The PDK used here is IHP SG13G2 with a modified .lib file: the timing, capacitance and power values were changed, while the .lef, .gds and wire RC files are unchanged. All results below are for the modified .lib, and differ from what the original PDK gives.

File: src/rtl/demoman_pkg.sv
`default_nettype none
// ============================================================================
//  Module   : demoman_pkg
//  Brief    : Shared game-state codes, winner codes and small helpers.
//  Revision : 1.0  initial release
// ============================================================================
package demoman_pkg;

   typedef enum logic [2:0] {
      IDLE       = 3'd0,
      COUNTDOWN  = 3'd1,
      FIGHT      = 3'd2,
      KO_HOLD    = 3'd3,
      MATCH_OVER = 3'd4
   } game_state_t;

   localparam logic [1:0] W_NONE = 2'b00;
   localparam logic [1:0] W_P1   = 2'b01;
   localparam logic [1:0] W_P2   = 2'b10;
   localparam logic [1:0] W_DRAW = 2'b11;

   // Larger value wins; a tie (including both at zero) is a draw.
   function automatic logic [1:0] pick_winner(input logic [2:0] a, input logic [2:0] b);
      if (a > b)
         return W_P1;
      else if (b > a)
         return W_P2;
      else
         return W_DRAW;
   endfunction

   function automatic logic [1:0] sat_inc(input logic [1:0] v);
      return (v == 2'd3) ? v : v + 2'd1;
   endfunction

endpackage
`default_nettype wire

File: src/rtl/match_controller_sec_timer.sv
`default_nettype none
// ============================================================================
//  Module   : sec_timer
//  Brief    : Frame divider producing a seconds tick, plus a loadable 7-bit
//             seconds down-counter with a zero flag.
//  Revision : 1.0  initial release
// ============================================================================
module sec_timer #(
   parameter int FRAMES_PER_SEC = 60
) (
   input  logic       clk,
   input  logic       rst_n,
   input  logic       i_frame_tick,
   input  logic       i_load,
   input  logic [6:0] i_load_val,
   output logic       o_sec_tick,
   output logic       o_expire,
   output logic       o_zero
);

   localparam int c_CW = (FRAMES_PER_SEC > 1) ? $clog2(FRAMES_PER_SEC) : 1;
   localparam logic [c_CW-1:0] c_LAST = c_CW'(FRAMES_PER_SEC - 1);

   logic [c_CW-1:0] r_frame_cnt;
   logic [6:0]      r_secs;

   assign o_sec_tick = i_frame_tick && (r_frame_cnt == c_LAST);
   // Expire flags the tick that takes the counter from 1 to 0.
   assign o_expire   = o_sec_tick && (r_secs == 7'd1);
   assign o_zero     = (r_secs == 7'd0);

   always_ff @(posedge clk or negedge rst_n) begin
      if (!rst_n) begin
         r_frame_cnt <= '0;
         r_secs      <= 7'd0;
      end else if (i_load) begin
         r_frame_cnt <= '0;
         r_secs      <= i_load_val;
      end else if (i_frame_tick) begin
         if (o_sec_tick) begin
            r_frame_cnt <= '0;
            if (r_secs != 7'd0)
               r_secs <= r_secs - 7'd1;
         end else begin
            r_frame_cnt <= r_frame_cnt + 1'b1;
         end
      end
   end

endmodule
`default_nettype wire

File: src/rtl/match_controller.sv
`default_nettype none
// ============================================================================
//  Module   : match_controller
//  Brief    : Round/match sequencer: countdown, fight timer, KO/time-out,
//             win tally, match end and player gating.
//  Revision : 1.0  initial release
// ============================================================================
module match_controller
   import demoman_pkg::*;
#(
   parameter int FRAMES_PER_SEC = 60,
   parameter int COUNTDOWN_SEC  = 3,
   parameter int ROUND_SEC      = 99,
   parameter int KO_HOLD_SEC    = 2,
   parameter int WINS_TO_MATCH  = 2,
   parameter int MAX_ROUNDS     = 5
) (
   input  logic       clk,
   input  logic       rst_n,
   input  logic       frame_tick,
   input  logic       start,
   input  logic [2:0] p1_health,
   input  logic [2:0] p2_health,
   output logic [2:0] game_state,
   output logic       players_active,
   output logic       round_rst,
   output logic [1:0] countdown,
   output logic [6:0] timer_sec,
   output logic [2:0] round_num,
   output logic [1:0] p1_wins,
   output logic [1:0] p2_wins,
   output logic [1:0] round_winner,
   output logic [1:0] match_winner
);

   localparam logic [1:0] c_CD_SEC    = 2'(COUNTDOWN_SEC);
   localparam logic [6:0] c_CD_LOAD   = 7'(COUNTDOWN_SEC);
   localparam logic [6:0] c_ROUND_SEC = 7'(ROUND_SEC);
   localparam logic [6:0] c_KO_LOAD   = 7'(KO_HOLD_SEC);
   localparam logic [1:0] c_WINS      = 2'(WINS_TO_MATCH);
   localparam logic [2:0] c_MAX_RND   = 3'(MAX_ROUNDS);

   game_state_t r_state;
   logic        r_start_d;

   logic        w_start_edge;
   logic        w_ko;
   logic        w_sec_tick;
   logic        w_expire;
   logic        w_sec_zero;
   logic        w_load;
   logic [6:0]  w_load_val;
   logic        w_match_done;
   logic [1:0]  w_round_result;
   logic [1:0]  w_match_result;

   assign w_start_edge   = start & ~r_start_d;
   assign w_ko           = (p1_health == 3'd0) || (p2_health == 3'd0);
   assign w_round_result = pick_winner(p1_health, p2_health);
   assign w_match_result = pick_winner({1'b0, p1_wins}, {1'b0, p2_wins});
   assign w_match_done   = (p1_wins >= c_WINS) || (p2_wins >= c_WINS) ||
                           (round_num >= c_MAX_RND);
   assign game_state     = r_state;

   // The seconds counter is reloaded on every state transition with the
   // duration that the destination state runs for.
   always_comb begin
      w_load     = 1'b0;
      w_load_val = c_CD_LOAD;
      case (r_state)
         IDLE, MATCH_OVER: w_load = w_start_edge;
         COUNTDOWN: begin
            w_load     = w_expire;
            w_load_val = c_ROUND_SEC;
         end
         FIGHT: begin
            w_load     = w_ko | w_expire;
            w_load_val = c_KO_LOAD;
         end
         KO_HOLD:  w_load = w_expire;
         default:  w_load = 1'b0;
      endcase
   end

   sec_timer #(
      .FRAMES_PER_SEC (FRAMES_PER_SEC)
   ) u_sec_timer (
      .clk          (clk),
      .rst_n        (rst_n),
      .i_frame_tick (frame_tick),
      .i_load       (w_load),
      .i_load_val   (w_load_val),
      .o_sec_tick   (w_sec_tick),
      .o_expire     (w_expire),
      .o_zero       (w_sec_zero)
   );

   always_ff @(posedge clk or negedge rst_n) begin
      if (!rst_n) begin
         r_state        <= IDLE;
         r_start_d      <= 1'b0;
         players_active <= 1'b0;
         round_rst      <= 1'b0;
         countdown      <= 2'd0;
         timer_sec      <= c_ROUND_SEC;
         round_num      <= 3'd0;
         p1_wins        <= 2'd0;
         p2_wins        <= 2'd0;
         round_winner   <= W_NONE;
         match_winner   <= W_NONE;
      end else begin
         r_start_d <= start;
         round_rst <= 1'b0;
         case (r_state)
            IDLE: begin
               if (w_start_edge) begin
                  r_state      <= COUNTDOWN;
                  round_rst    <= 1'b1;
                  countdown    <= c_CD_SEC;
                  timer_sec    <= c_ROUND_SEC;
                  round_num    <= 3'd1;
                  p1_wins      <= 2'd0;
                  p2_wins      <= 2'd0;
                  round_winner <= W_NONE;
                  match_winner <= W_NONE;
               end
            end
            COUNTDOWN: begin
               if (w_expire) begin
                  r_state        <= FIGHT;
                  countdown      <= 2'd0;
                  players_active <= 1'b1;
               end else if (w_sec_tick && countdown != 2'd0) begin
                  countdown <= countdown - 2'd1;
               end
            end
            FIGHT: begin
               if (w_sec_tick && !w_sec_zero && timer_sec != 7'd0)
                  timer_sec <= timer_sec - 7'd1;
               // KO and time-out share one judgement: KO'd player has 0 health.
               if (w_ko || w_expire) begin
                  r_state        <= KO_HOLD;
                  players_active <= 1'b0;
                  round_winner   <= w_round_result;
                  case (w_round_result)
                     W_P1:    p1_wins <= sat_inc(p1_wins);
                     W_P2:    p2_wins <= sat_inc(p2_wins);
                     default: ;
                  endcase
               end
            end
            KO_HOLD: begin
               if (w_expire) begin
                  if (w_match_done) begin
                     r_state      <= MATCH_OVER;
                     match_winner <= w_match_result;
                  end else begin
                     r_state   <= COUNTDOWN;
                     round_rst <= 1'b1;
                     countdown <= c_CD_SEC;
                     timer_sec <= c_ROUND_SEC;
                     round_num <= round_num + 3'd1;
                  end
               end
            end
            MATCH_OVER: begin
               if (w_start_edge) begin
                  r_state      <= IDLE;
                  countdown    <= 2'd0;
                  timer_sec    <= c_ROUND_SEC;
                  round_num    <= 3'd0;
                  p1_wins      <= 2'd0;
                  p2_wins      <= 2'd0;
                  round_winner <= W_NONE;
                  match_winner <= W_NONE;
               end
            end
            default: begin
               r_state        <= IDLE;
               players_active <= 1'b0;
            end
         endcase
      end
   end

endmodule
`default_nettype wire
File: config.mk
export PLATFORM = ihp-sg13g2
export DESIGN_NAME = match_controller
export DESIGN_NICKNAME = d
export VERILOG_FILES = /design/src/rtl/demoman_pkg.sv /design/src/rtl/match_controller_sec_timer.sv /design/src/rtl/match_controller.sv
export SDC_FILE = /design/constraint.sdc
export NUM_CORES = 1
export LEC_CHECK = 0
export BUFFER_PORTS_ARGS = -buffer_cell sg13g2_buf_2
export CAP_MARGIN = 15
export CORE_MARGIN = 20
export CORE_UTILIZATION = 35
export DETAILED_ROUTE_END_ITERATION = 10
export HOLD_SLACK_MARGIN = 0.05
export LIB_FILES = /design/modified/sg13g2_stdcell_typ_1p20V_25C.lib
export PLACE_DENSITY = 0.56
export SYNTH_ARGS = -nofsm -noshare
export SYNTH_HDL_FRONTEND = slang
export SYNTH_HIERARCHICAL = 1
export SYNTH_SLANG_ARGS = --single-unit
File: constraint.sdc
create_clock -name clk -period 1.9 [get_ports clk]
set_input_delay 0.38 -clock clk [delete_from_list [all_inputs] [get_ports clk]]
set_output_delay 0.38 -clock clk [all_outputs]
set_load 0.02 [all_outputs]
File: ihp-sg13g2_excerpts/config.mk
# From ihp-sg13g2/config.mk (excerpt)
# The design's config.mk overrides what is set with ?=.
export DONT_USE_CELLS += \
sg13g2_lgcp_1 \
sg13g2_sighold \
sg13g2_slgcp_1 \
sg13g2_dfrbp_2
export MIN_ROUTING_LAYER    ?= Metal2
export MAX_ROUTING_LAYER    ?= Metal5
File: ihp-sg13g2_excerpts/tech.lef
# From ihp-sg13g2/lef/sg13g2_tech.lef (excerpt)
LAYER Metal2
  TYPE ROUTING ;
  DIRECTION VERTICAL ;
  PITCH 0.48 ;
  WIDTH 0.20 ;
END Metal2
LAYER Metal3
  TYPE ROUTING ;
  DIRECTION HORIZONTAL ;
  PITCH 0.42 ;
  WIDTH 0.20 ;
END Metal3
LAYER Metal4
  TYPE ROUTING ;
  DIRECTION VERTICAL ;
  PITCH 0.48 ;
  WIDTH 0.20 ;
END Metal4
LAYER Metal5
  TYPE ROUTING ;
  DIRECTION HORIZONTAL ;
  PITCH 0.42 ;
  WIDTH 0.20 ;
END Metal5
# From ihp-sg13g2/lef/sg13g2_stdcell.lef (excerpt)
SITE CoreSite
  CLASS CORE ;
  SIZE 0.48 BY 3.78 ;
END CoreSite
File: ihp-sg13g2_excerpts/setRC.tcl
# From ihp-sg13g2/setRC.tcl (excerpt)
# kohm/um and pF/um, for estimates until the routed wires are extracted.
set_layer_rc -layer Metal2 -resistance 2.53519E-03 -capacitance 1.69121E-04
set_layer_rc -layer Metal3 -resistance 1.54329E-03 -capacitance 1.82832E-04
set_layer_rc -layer Metal4 -resistance 6.31424E-04 -capacitance 1.66454E-04
set_layer_rc -layer Metal5 -resistance 6.84051E-04 -capacitance 8.57431E-05
set_wire_rc -signal -resistance 2.07259E-03 -capacitance 1.73072E-04
set_wire_rc -clock -resistance 2.48603E-03 -capacitance 1.44812E-04
File: ihp-sg13g2_excerpts/modified/cells.lib
/* modified .lib: these are not the original PDK's values */
/* An excerpt, not the whole library; the values are the modified ones that the flow read. Cells:
   for some kinds of gate, the type with the most instances after synthesis. It also covers part of
   the worst setup path after layout. Delay tables are given for some arcs of that path, cut to the
   rows and columns near its slews and loads. Of an arc's conditions, only those that set its delay
   on the path are kept. Further tables are examples, with their first few index points only. Other
   cells, attributes and tables are omitted. */
/* /design/modified/sg13g2_stdcell_typ_1p20V_25C.lib (modified) */
library (sg13g2_stdcell_typ_1p20V_25C) {
  delay_model : table_lookup;
  capacitive_load_unit (1,pf);
  leakage_power_unit : "1pW";
  time_unit : "1ns";
  voltage_unit : "1V";
  input_threshold_pct_fall : 50;
  input_threshold_pct_rise : 50;
  nom_voltage : 1.2;
  output_threshold_pct_fall : 50;
  output_threshold_pct_rise : 50;
  slew_lower_threshold_pct_fall : 20;
  slew_lower_threshold_pct_rise : 20;
  slew_upper_threshold_pct_fall : 80;
  slew_upper_threshold_pct_rise : 80;
  power_lut_template (POWER_7x7ds1) {
    variable_1 : input_transition_time;
    variable_2 : total_output_net_capacitance;
  }
  lu_table_template (TIMING_DELAY_7x7ds1) {
    variable_1 : input_net_transition;
    variable_2 : total_output_net_capacitance;
  }
  power_lut_template (passive_POWER_7x1ds1) {
    variable_1 : input_transition_time;
  }
  cell (sg13g2_a21o_1) {
    area : 12.7008;
    pin (X) {
      direction : "output";
      function : "((A1*A2)+B1)";
      timing () {
        related_pin : "B1";
        timing_sense : positive_unate;
        timing_type : combinational;
        when : "(A1 * !A2)";
        cell_rise (TIMING_DELAY_7x7ds1) {
          index_1 ("0.0966, 0.174, 0.3294");
          index_2 ("0.001, 0.0234, 0.039");
          values ( \
            "0.094774, 0.168729, 0.216042", \
            "0.117938, 0.194436, 0.24177", \
            "0.15026, 0.231941, 0.279208" \
          );
        }
      }
    }
    pin (A1) {
      direction : "input";
      capacitance : 0.00209254;
    }
    pin (A2) {
      direction : "input";
      capacitance : 0.00216165;
    }
    pin (B1) {
      direction : "input";
      capacitance : 0.00202636;
    }
  }
  cell (sg13g2_a21oi_1) {
    area : 9.072;
    cell_leakage_power : 65.2519;
    pin (Y) {
      direction : "output";
      function : "!((A1*A2)+B1)";
    }
    pin (A1) {
      direction : "input";
      capacitance : 0.00232072;
    }
    pin (A2) {
      direction : "input";
      capacitance : 0.00234811;
    }
    pin (B1) {
      direction : "input";
      capacitance : 0.00221628;
    }
  }
  cell (sg13g2_and2_1) {
    area : 9.072;
    cell_leakage_power : 53.6679;
    pin (X) {
      direction : "output";
      function : "(A*B)";
      timing () {
        related_pin : "A";
        timing_sense : positive_unate;
        timing_type : combinational;
        cell_rise (TIMING_DELAY_7x7ds1) {
          index_1 ("0.0186, 0.0966");
          index_2 ("0.001, 0.0234, 0.039");
          values ( \
            "0.0596677, 0.121574, 0.160907", \
            "0.0886385, 0.151421, 0.190685" \
          );
        }
      }
    }
    pin (A) {
      direction : "input";
      capacitance : 0.00282224;
    }
    pin (B) {
      direction : "input";
      capacitance : 0.00281509;
    }
  }
  cell (sg13g2_buf_1) {
    area : 7.2576;
    cell_leakage_power : 79.4282;
    pin (X) {
      direction : "output";
      function : "A";
    }
    pin (A) {
      direction : "input";
      capacitance : 0.00187861;
    }
  }
  cell (sg13g2_buf_2) {
    area : 9.072;
    pin (X) {
      direction : "output";
      function : "A";
      timing () {
        related_pin : "A";
        timing_sense : positive_unate;
        timing_type : combinational;
        cell_rise (TIMING_DELAY_7x7ds1) {
          index_1 ("0.0186, 0.0966");
          index_2 ("0.001, 0.0468, 0.078");
          values ( \
            "0.0386871, 0.0870794, 0.117277", \
            "0.0645208, 0.113659, 0.143824" \
          );
        }
      }
    }
    pin (A) {
      direction : "input";
      capacitance : 0.00217399;
    }
  }
  cell (sg13g2_dfrbpq_1) {
    area : 48.9888;
    cell_leakage_power : 285.889;
    pin (Q) {
      direction : "output";
      function : "IQ";
      timing () {
        related_pin : "CLK";
        timing_sense : non_unate;
        timing_type : rising_edge;
        cell_rise (TIMING_DELAY_7x7ds1) {
          index_1 ("0.0186, 0.0966");
          index_2 ("0.001, 0.0234");
          values ( \
            "0.128176, 0.181676", \
            "0.158984, 0.212956" \
          );
        }
      }
    }
    pin (CLK) {
      direction : "input";
      capacitance : 0.00252041;
      internal_power () {
        rise_power (passive_POWER_7x1ds1) {
          index_1 ("0.0186, 0.0966");
          values ( \
            "0.0149132, 0.0143917" \
          );
        }
      }
    }
    pin (D) {
      direction : "input";
      capacitance : 0.00129185;
    }
    pin (RESET_B) {
      direction : "input";
      capacitance : 0.00462886;
    }
    ff (IQ,IQN) {
      clear : "RESET_B'";
      clocked_on : "CLK";
      next_state : "D";
    }
  }
  cell (sg13g2_inv_1) {
    area : 5.4432;
    cell_leakage_power : 34.6518;
    pin (Y) {
      direction : "output";
      function : "!(A)";
      timing () {
        related_pin : "A";
        timing_sense : negative_unate;
        timing_type : combinational;
        cell_rise (TIMING_DELAY_7x7ds1) {
          index_1 ("0.0186, 0.0966, 0.174");
          index_2 ("0.001, 0.0234");
          values ( \
            "0.0213873, 0.0882928", \
            "0.0414267, 0.132474", \
            "0.0514377, 0.167471" \
          );
        }
      }
    }
    pin (A) {
      direction : "input";
      capacitance : 0.00260938;
    }
  }
  cell (sg13g2_mux2_1) {
    area : 18.144;
    cell_leakage_power : 98.5356;
    pin (X) {
      direction : "output";
      function : "(!S*A0)+(S*A1)";
      timing () {
        related_pin : "A0";
        timing_sense : positive_unate;
        timing_type : combinational;
        cell_rise (TIMING_DELAY_7x7ds1) {
          index_1 ("0.0186, 0.0966, 0.174");
          index_2 ("0.001, 0.0234, 0.039");
          values ( \
            "0.0676534, 0.128128, 0.16614", \
            "0.0980647, 0.158824, 0.196918", \
            "0.118759, 0.180283, 0.2185" \
          );
        }
      }
    }
    pin (A0) {
      direction : "input";
      capacitance : 0.00250249;
    }
    pin (A1) {
      direction : "input";
      capacitance : 0.00259615;
    }
    pin (S) {
      direction : "input";
      capacitance : 0.00454528;
    }
  }
  cell (sg13g2_nand2_1) {
    area : 7.2576;
    cell_leakage_power : 32.4982;
    pin (Y) {
      direction : "output";
      function : "!(A*B)";
    }
    pin (A) {
      direction : "input";
      capacitance : 0.0031168;
    }
    pin (B) {
      direction : "input";
      capacitance : 0.00321637;
    }
  }
  cell (sg13g2_nand3_1) {
    area : 9.072;
    pin (Y) {
      direction : "output";
      function : "!(A*B*C)";
      timing () {
        related_pin : "A";
        timing_sense : negative_unate;
        timing_type : combinational;
        cell_fall (TIMING_DELAY_7x7ds1) {
          index_1 ("0.0186, 0.0966");
          index_2 ("0.001, 0.0234, 0.039");
          values ( \
            "0.0465654, 0.191058, 0.289704", \
            "0.0735858, 0.230106, 0.329314" \
          );
        }
      }
    }
    pin (A) {
      direction : "input";
      capacitance : 0.00311015;
    }
    pin (B) {
      direction : "input";
      capacitance : 0.00325025;
    }
    pin (C) {
      direction : "input";
      capacitance : 0.0032175;
    }
  }
  cell (sg13g2_nor2_1) {
    area : 7.2576;
    cell_leakage_power : 39.8033;
    pin (Y) {
      direction : "output";
      function : "!(A+B)";
      internal_power () {
        related_pin : "B";
        rise_power (POWER_7x7ds1) {
          index_1 ("0.0186, 0.0966");
          index_2 ("0.001, 0.0234, 0.039");
          values ( \
            "0.00255497, 0.00303285, 0.00303571", \
            "0.00245955, 0.00274313, 0.00278376" \
          );
        }
      }
    }
    pin (A) {
      direction : "input";
      capacitance : 0.00328393;
    }
    pin (B) {
      direction : "input";
      capacitance : 0.00315258;
    }
  }
  cell (sg13g2_nor3_1) {
    area : 9.072;
    pin (Y) {
      direction : "output";
      function : "!(A+B+C)";
      timing () {
        related_pin : "C";
        timing_sense : negative_unate;
        timing_type : combinational;
        cell_rise (TIMING_DELAY_7x7ds1) {
          index_1 ("0.0186, 0.0966, 0.174");
          index_2 ("0.001, 0.0234");
          values ( \
            "0.0516718, 0.240549", \
            "0.0751323, 0.268201", \
            "0.0906138, 0.296708" \
          );
        }
      }
    }
    pin (A) {
      direction : "input";
      capacitance : 0.00325186;
    }
    pin (B) {
      direction : "input";
      capacitance : 0.00326404;
    }
    pin (C) {
      direction : "input";
      capacitance : 0.00313066;
    }
  }
  cell (sg13g2_o21ai_1) {
    area : 9.072;
    cell_leakage_power : 43.0576;
    pin (Y) {
      direction : "output";
      function : "!((A1+A2)*B1)";
      timing () {
        related_pin : "A2";
        timing_sense : negative_unate;
        timing_type : combinational;
        cell_rise (TIMING_DELAY_7x7ds1) {
          index_1 ("0.0186, 0.0966");
          index_2 ("0.001, 0.0234, 0.039");
          values ( \
            "0.068426, 0.253146, 0.378771", \
            "0.10284, 0.294831, 0.420868" \
          );
        }
      }
      internal_power () {
        related_pin : "B1";
        rise_power (POWER_7x7ds1) {
          index_1 ("0.0186, 0.0966, 0.174");
          index_2 ("0.001, 0.0234, 0.039");
          values ( \
            "0.00234755, 0.00305944, 0.00304888", \
            "0.00213496, 0.00273227, 0.00278629", \
            "0.00234049, 0.00253175, 0.00272076" \
          );
        }
      }
    }
    pin (A1) {
      direction : "input";
      capacitance : 0.00354013;
    }
    pin (A2) {
      direction : "input";
      capacitance : 0.00350763;
    }
    pin (B1) {
      direction : "input";
      capacitance : 0.00337011;
    }
  }
  cell (sg13g2_or3_1) {
    area : 12.7008;
    cell_leakage_power : 69.4961;
    pin (X) {
      direction : "output";
      function : "(A+B+C)";
      timing () {
        related_pin : "A";
        timing_sense : positive_unate;
        timing_type : combinational;
        cell_fall (TIMING_DELAY_7x7ds1) {
          index_1 ("0.0186, 0.0966");
          index_2 ("0.001, 0.0234");
          values ( \
            "0.118339, 0.185039", \
            "0.142376, 0.209214" \
          );
        }
      }
    }
    pin (A) {
      direction : "input";
      capacitance : 0.00210133;
    }
    pin (B) {
      direction : "input";
      capacitance : 0.00204738;
    }
    pin (C) {
      direction : "input";
      capacitance : 0.00194649;
    }
  }
  cell (sg13g2_tiehi) {
    area : 7.2576;
    cell_leakage_power : 34.259;
    pin (L_HI) {
      direction : "output";
      function : "1";
    }
  }
  cell (sg13g2_xor2_1) {
    area : 14.5152;
    cell_leakage_power : 116.435;
    pin (X) {
      direction : "output";
      function : "(A^B)";
      timing () {
        related_pin : "B";
        timing_sense : positive_unate;
        timing_type : combinational;
        when : "!A";
        cell_fall (TIMING_DELAY_7x7ds1) {
          index_1 ("0.0966, 0.174");
          index_2 ("0.001, 0.0234");
          values ( \
            "0.0975949, 0.151845", \
            "0.116087, 0.171701" \
          );
        }
      }
    }
    pin (A) {
      direction : "input";
      capacitance : 0.00597508;
    }
    pin (B) {
      direction : "input";
      capacitance : 0.00534103;
    }
  }
}
(results with the modified .lib)
=== The excerpt's cells in the synthesized netlist ===
{| class="wikitable"
|+ Cells by type
! library cell !! number !! total area (um^2)
|-
| dfrbpq_1 || 39 || 1910.6
|-
| o21ai_1 || 29 || 263.1
|-
| nor2_1 || 22 || 159.7
|-
| inv_1 || 21 || 114.3
|-
| nand2_1 || 20 || 145.2
|-
| a21oi_1 || 17 || 154.2
|-
| nor3_1 || 14 || 127.0
|-
| nand3_1 || 10 || 90.7
|-
| a21o_1 || 7 || 88.9
|-
| and2_1 || 6 || 54.4
|-
| mux2_1 || 5 || 90.7
|-
| xor2_1 || 4 || 58.1
|-
| or3_1 || 4 || 50.8
|-
| buf_1 || 4 || 29.0
|-
| buf_2 || 2 || 18.1
|-
| tiehi || 1 || 7.3
|-
| types not in the excerpt (20) || 76 || 879.6
|-
| total || 281 || 4241.7
|}

=== Cell delays on the worst setup path of the routed design ===
Extracted parasitics: loads include the wires, and delays are computed at the effective capacitance, not at the whole load.

* Path kind: input port to flip-flop
* Input arrival: 0.3800 ns

{| class="wikitable"
|+ Arcs
! library cell !! timing arc !! edge in and out !! wire delay to the input (ns) !! slew at the input (ns) !! load (pF) !! cell delay (ns) !! output arrival (ns)
|-
| buf_2 || A->X || rise->rise || 0.0000 || 0.0001 || 0.0180 || 0.0503 || 0.4304
|-
| nand3_1 || A->Y || rise->fall || 0.0002 || 0.0318 || 0.0059 || 0.0829 || 0.5135
|-
| or3_1 || A->X || fall->fall || 0.0000 || 0.0780 || 0.0068 || 0.1539 || 0.6674
|-
| nor4_1 || B->Y || fall->rise || 0.0000 || 0.0395 || 0.0093 || 0.2037 || 0.8711
|-
| nor3_1 || A->Y || rise->fall || 0.0001 || 0.1968 || 0.0175 || 0.1377 || 1.0089
|-
| o21ai_1 || A2->Y || fall->rise || 0.0002 || 0.0953 || 0.0066 || 0.1503 || 1.1593
|-
| a21o_1 || B1->X || rise->rise || 0.0000 || 0.1246 || 0.0151 || 0.1500 || 1.3094
|-
| or2_1 || B->X || rise->rise || 0.0004 || 0.0810 || 0.0124 || 0.1006 || 1.4104
|-
| nand4_1 || D->Y || rise->fall || 0.0001 || 0.0529 || 0.0077 || 0.1565 || 1.5670
|-
| xor2_1 || B->X || fall->fall || 0.0001 || 0.1300 || 0.0041 || 0.1131 || 1.6802
|-
| nor3_1 || C->Y || fall->rise || 0.0000 || 0.0546 || 0.0018 || 0.0692 || 1.7494
|}

* Data arrival time: 1.7494 ns
* Data required time: 1.9324 ns
* Slack: 0.1830 ns

(results with the modified .lib)
==> results.md <==
* Postcts setup bufs at 0
* TritonCTS buffer count at 9
* P_leak at 263 nW
* Commonest non-fill, non-tap cell in the layout: dfrbpq_1
* Min Clock Period, post-route at 1720 ps
* Mapped cell area at 4240 um^2
* Worst min-delay path class: flip-flop to flip-flop
* Register clock-pin slew on the reported worst setup and hold paths at 30 ps
* Finished Core Util at 40.3%
* Core area at 11600 um^2
* Clock Skews at 4.44 ps
* Post-Place Cell Area at 4560 um^2
* FMAX at 0.582 GHz
* H-tree depth at 3
* Tapcells at 0
* Vias in the first global route at 2157
* Max-cap violations at 0
* Clk sinks at 39
* Worst endpoint required time at 1930 ps
* #FFs+latches synth at 39
* Non-Filler Instances at 337
* Placed Cells at 327
* Final hold violations at 0
* First-pass GRT wire length at 13100 um
* Hold WS at 268 ps
* Post-synthesis cell type count at 36
* Share of cells above drive strength 1 at 14.8%
* Final WL at 8050 um
* Slew margin rel. at 90.5%
* WL/cell at 23.9 um
* Fin area at 4690 um^2
* Iteration-0 DRC count of the detailed router at 95
* Multi-input logic area at 2020 um^2
* Die area at 22500 um^2
* CTS tree: done
* GRT overflow at 0
* Post-CTS sizing at 0
* Filler instances at 755
* Antenna violations before repair at 0
* Clock tree buffer depth at 2
* Hold-fix buffers at CTS at 0
* GRT Util Overall at 5.16%
* Synth Instances at 281
* Largest net degree at the start of global routing at 9
* Syn avg cell area at 15.1 um^2
* I/O pins at 35
* Layout Nets at 348
* Status: finished clean
* Most frequent cells in the layout: dfrbpq_1 (39), buf_2 (34), o21ai_1 (29)
* Setup slack at placement at 26.2 ps
* Period utilisation layout at 90.4%
* Clock root cell: buf_4
* Area Growth Syn to Fin at 10.7%
* Post-route DRC at 0
* Tightest Pin Transition at 239 ps
* Setup Viol. Count Final at 0
* WP data arrival at 1750 ps
* Tot Pwr at 3.46 mW
* Fin. max-slew vios at 0
* Crit end category: flip-flop
* CP max FO at 4
* RSZ-0062 raised after global routing: no
* DIE WIDTH at 150 um
* Pre-Repair DR Iteration Count at 4
* Initial Util at 36.5%
* Worst setup margin at 183 ps
* Ant diodes at 0
* Max-fanout violation count at 0
* Reg area at 1910 um^2
* DP HPWL at 6340 um
* Num rows at 28
* Die height at 150 um
* Post-route antenna net violation count at 0
* Setup TNS Final at 0 ps
* Pwr/cell area at 737 nW/um^2
* Maximum ir drop on the vdd rail at 5.00 mV
* Worst setup SP type: primary input
* Buffers on Ports at 34
* Top FF cell, synth: dfrbpq_1
* YS warnings at 4
* Vias at 2062
* RD Place Congestion at 0.490
* Insertion delay to the later sink of the worst-skew pair at 140 ps
* Drt via density at 6.12
* Post-synthesis sequential area ratio at 45.0%
* Worst Path Class, Setup: primary input to flip-flop
[layer usage]
layer	global-route usage (%)	vias up	routed length, um
Metal1	-	1110	-
Metal2	12.9	926	4200
Metal3	8.24	26	3680
Metal4	0	0	166
Metal5	0	-	0
[area by class of cell]
cell class	count	area share, %
Tie cell	4	0.618
Sequential cell	39	40.7
Timing Repair Buffer	55	9.82
Clock buffer	9	2.78
Clock inverter	1	0.116
Multi-Input combinational cell	206	43.0
Inverter	23	2.98
[registers in the layout, indices dropped and copies added (netlist names)]
register                 cells
p1_wins                      2
round_winner                 2
r_start_d                    1
countdown                    2
players_active               1
game_state                   3
u_sec_timer/r_frame_cnt      6
match_winner                 2
u_sec_timer/r_secs           7
p2_wins                      2
round_num                    3
round_rst                    1
timer_sec                    7
[kinds of logic after synthesis]
kind of cell | after synthesis | share of synthesized area [%]
AOI/OAI and AO/OA | 66 | 15.5
buffers and inverters | 34 | 7.06
muxes | 5 | 2.14
and+or+nand+nor | 129 | 27.8
DFF | 39 | 45.0
xor gates and xnor gates | 6 | 2.05
other | 2 | 0.342
[worst paths after layout]
| path | start | endpoint | slack (ps) | cells after the start |
|---|---|---|---|---|
| min reg2reg | match_winner[0] | match_winner[0] | 270 | 2 |
| min in group asynchronous | rst_n | p2_wins[0] | 410 | 1 |
| max reg2reg | u_sec_timer/r_frame_cnt[2] | u_sec_timer/r_frame_cnt[4] | 260 | 10 |
| max in group asynchronous | rst_n | u_sec_timer/r_secs[6] | 1200 | 3 |
| max | frame_tick | u_sec_timer/r_frame_cnt[4] | 180 | 11 |
| min | match_winner[0] | match_winner[0] | 270 | 2 |
[critical path, cell delays in order]
cell and delay (ps):
buf_2 50, nand3_1 80, or3_1 150, nor4_1 200
nor3_1 140, o21ai_1 150, a21o_1 150, or2_1 100
nand4_1 160, xor2_1 110, nor3_1 70
[cells in the mapped netlist, types with 2 or more instances]
| cell type | instances | area [um^2] |
|---|---|---|
| nand2b_1 | 17 | 154 |
| o21ai_1 | 29 | 263 |
| dfrbpq_1 | 39 | 1910 |
| a22oi_1 | 10 | 108 |
| mux2_1 | 5 | 90.7 |
| or4_1 | 3 | 43.5 |
| nor2b_1 | 14 | 127 |
| and2_1 | 6 | 54.4 |
| a221oi_1 | 3 | 43.5 |
| nor3_1 | 14 | 127 |
| nor2_1 | 22 | 160 |
| a21o_1 | 7 | 88.9 |
| buf_1 | 4 | 29.0 |
| nand4_1 | 4 | 43.5 |
| nand2_1 | 20 | 145 |
| nor4_1 | 6 | 65.3 |
| a21oi_1 | 17 | 154 |
| or2_1 | 3 | 27.2 |
| xor2_1 | 4 | 58.1 |
| buf_4 | 3 | 43.5 |
| or3_1 | 4 | 50.8 |
| and4_2 | 2 | 32.7 |
| inv_1 | 21 | 114 |
| buf_2 | 2 | 18.1 |
| nand3_1 | 10 | 90.7 |
| xnor2_1 | 2 | 29.0 |
[report_power, final]
part / total [mW] / switching [mW] / internal [mW]
sequential: 2.17 / 0.183 / 1.99
clock: 0.356 / 0.171 / 0.184
combinational: 0.930 / 0.490 / 0.440
total: 3.46 / 0.845 / 2.61
No activity file was read; power rests on OpenSTA's default activity.
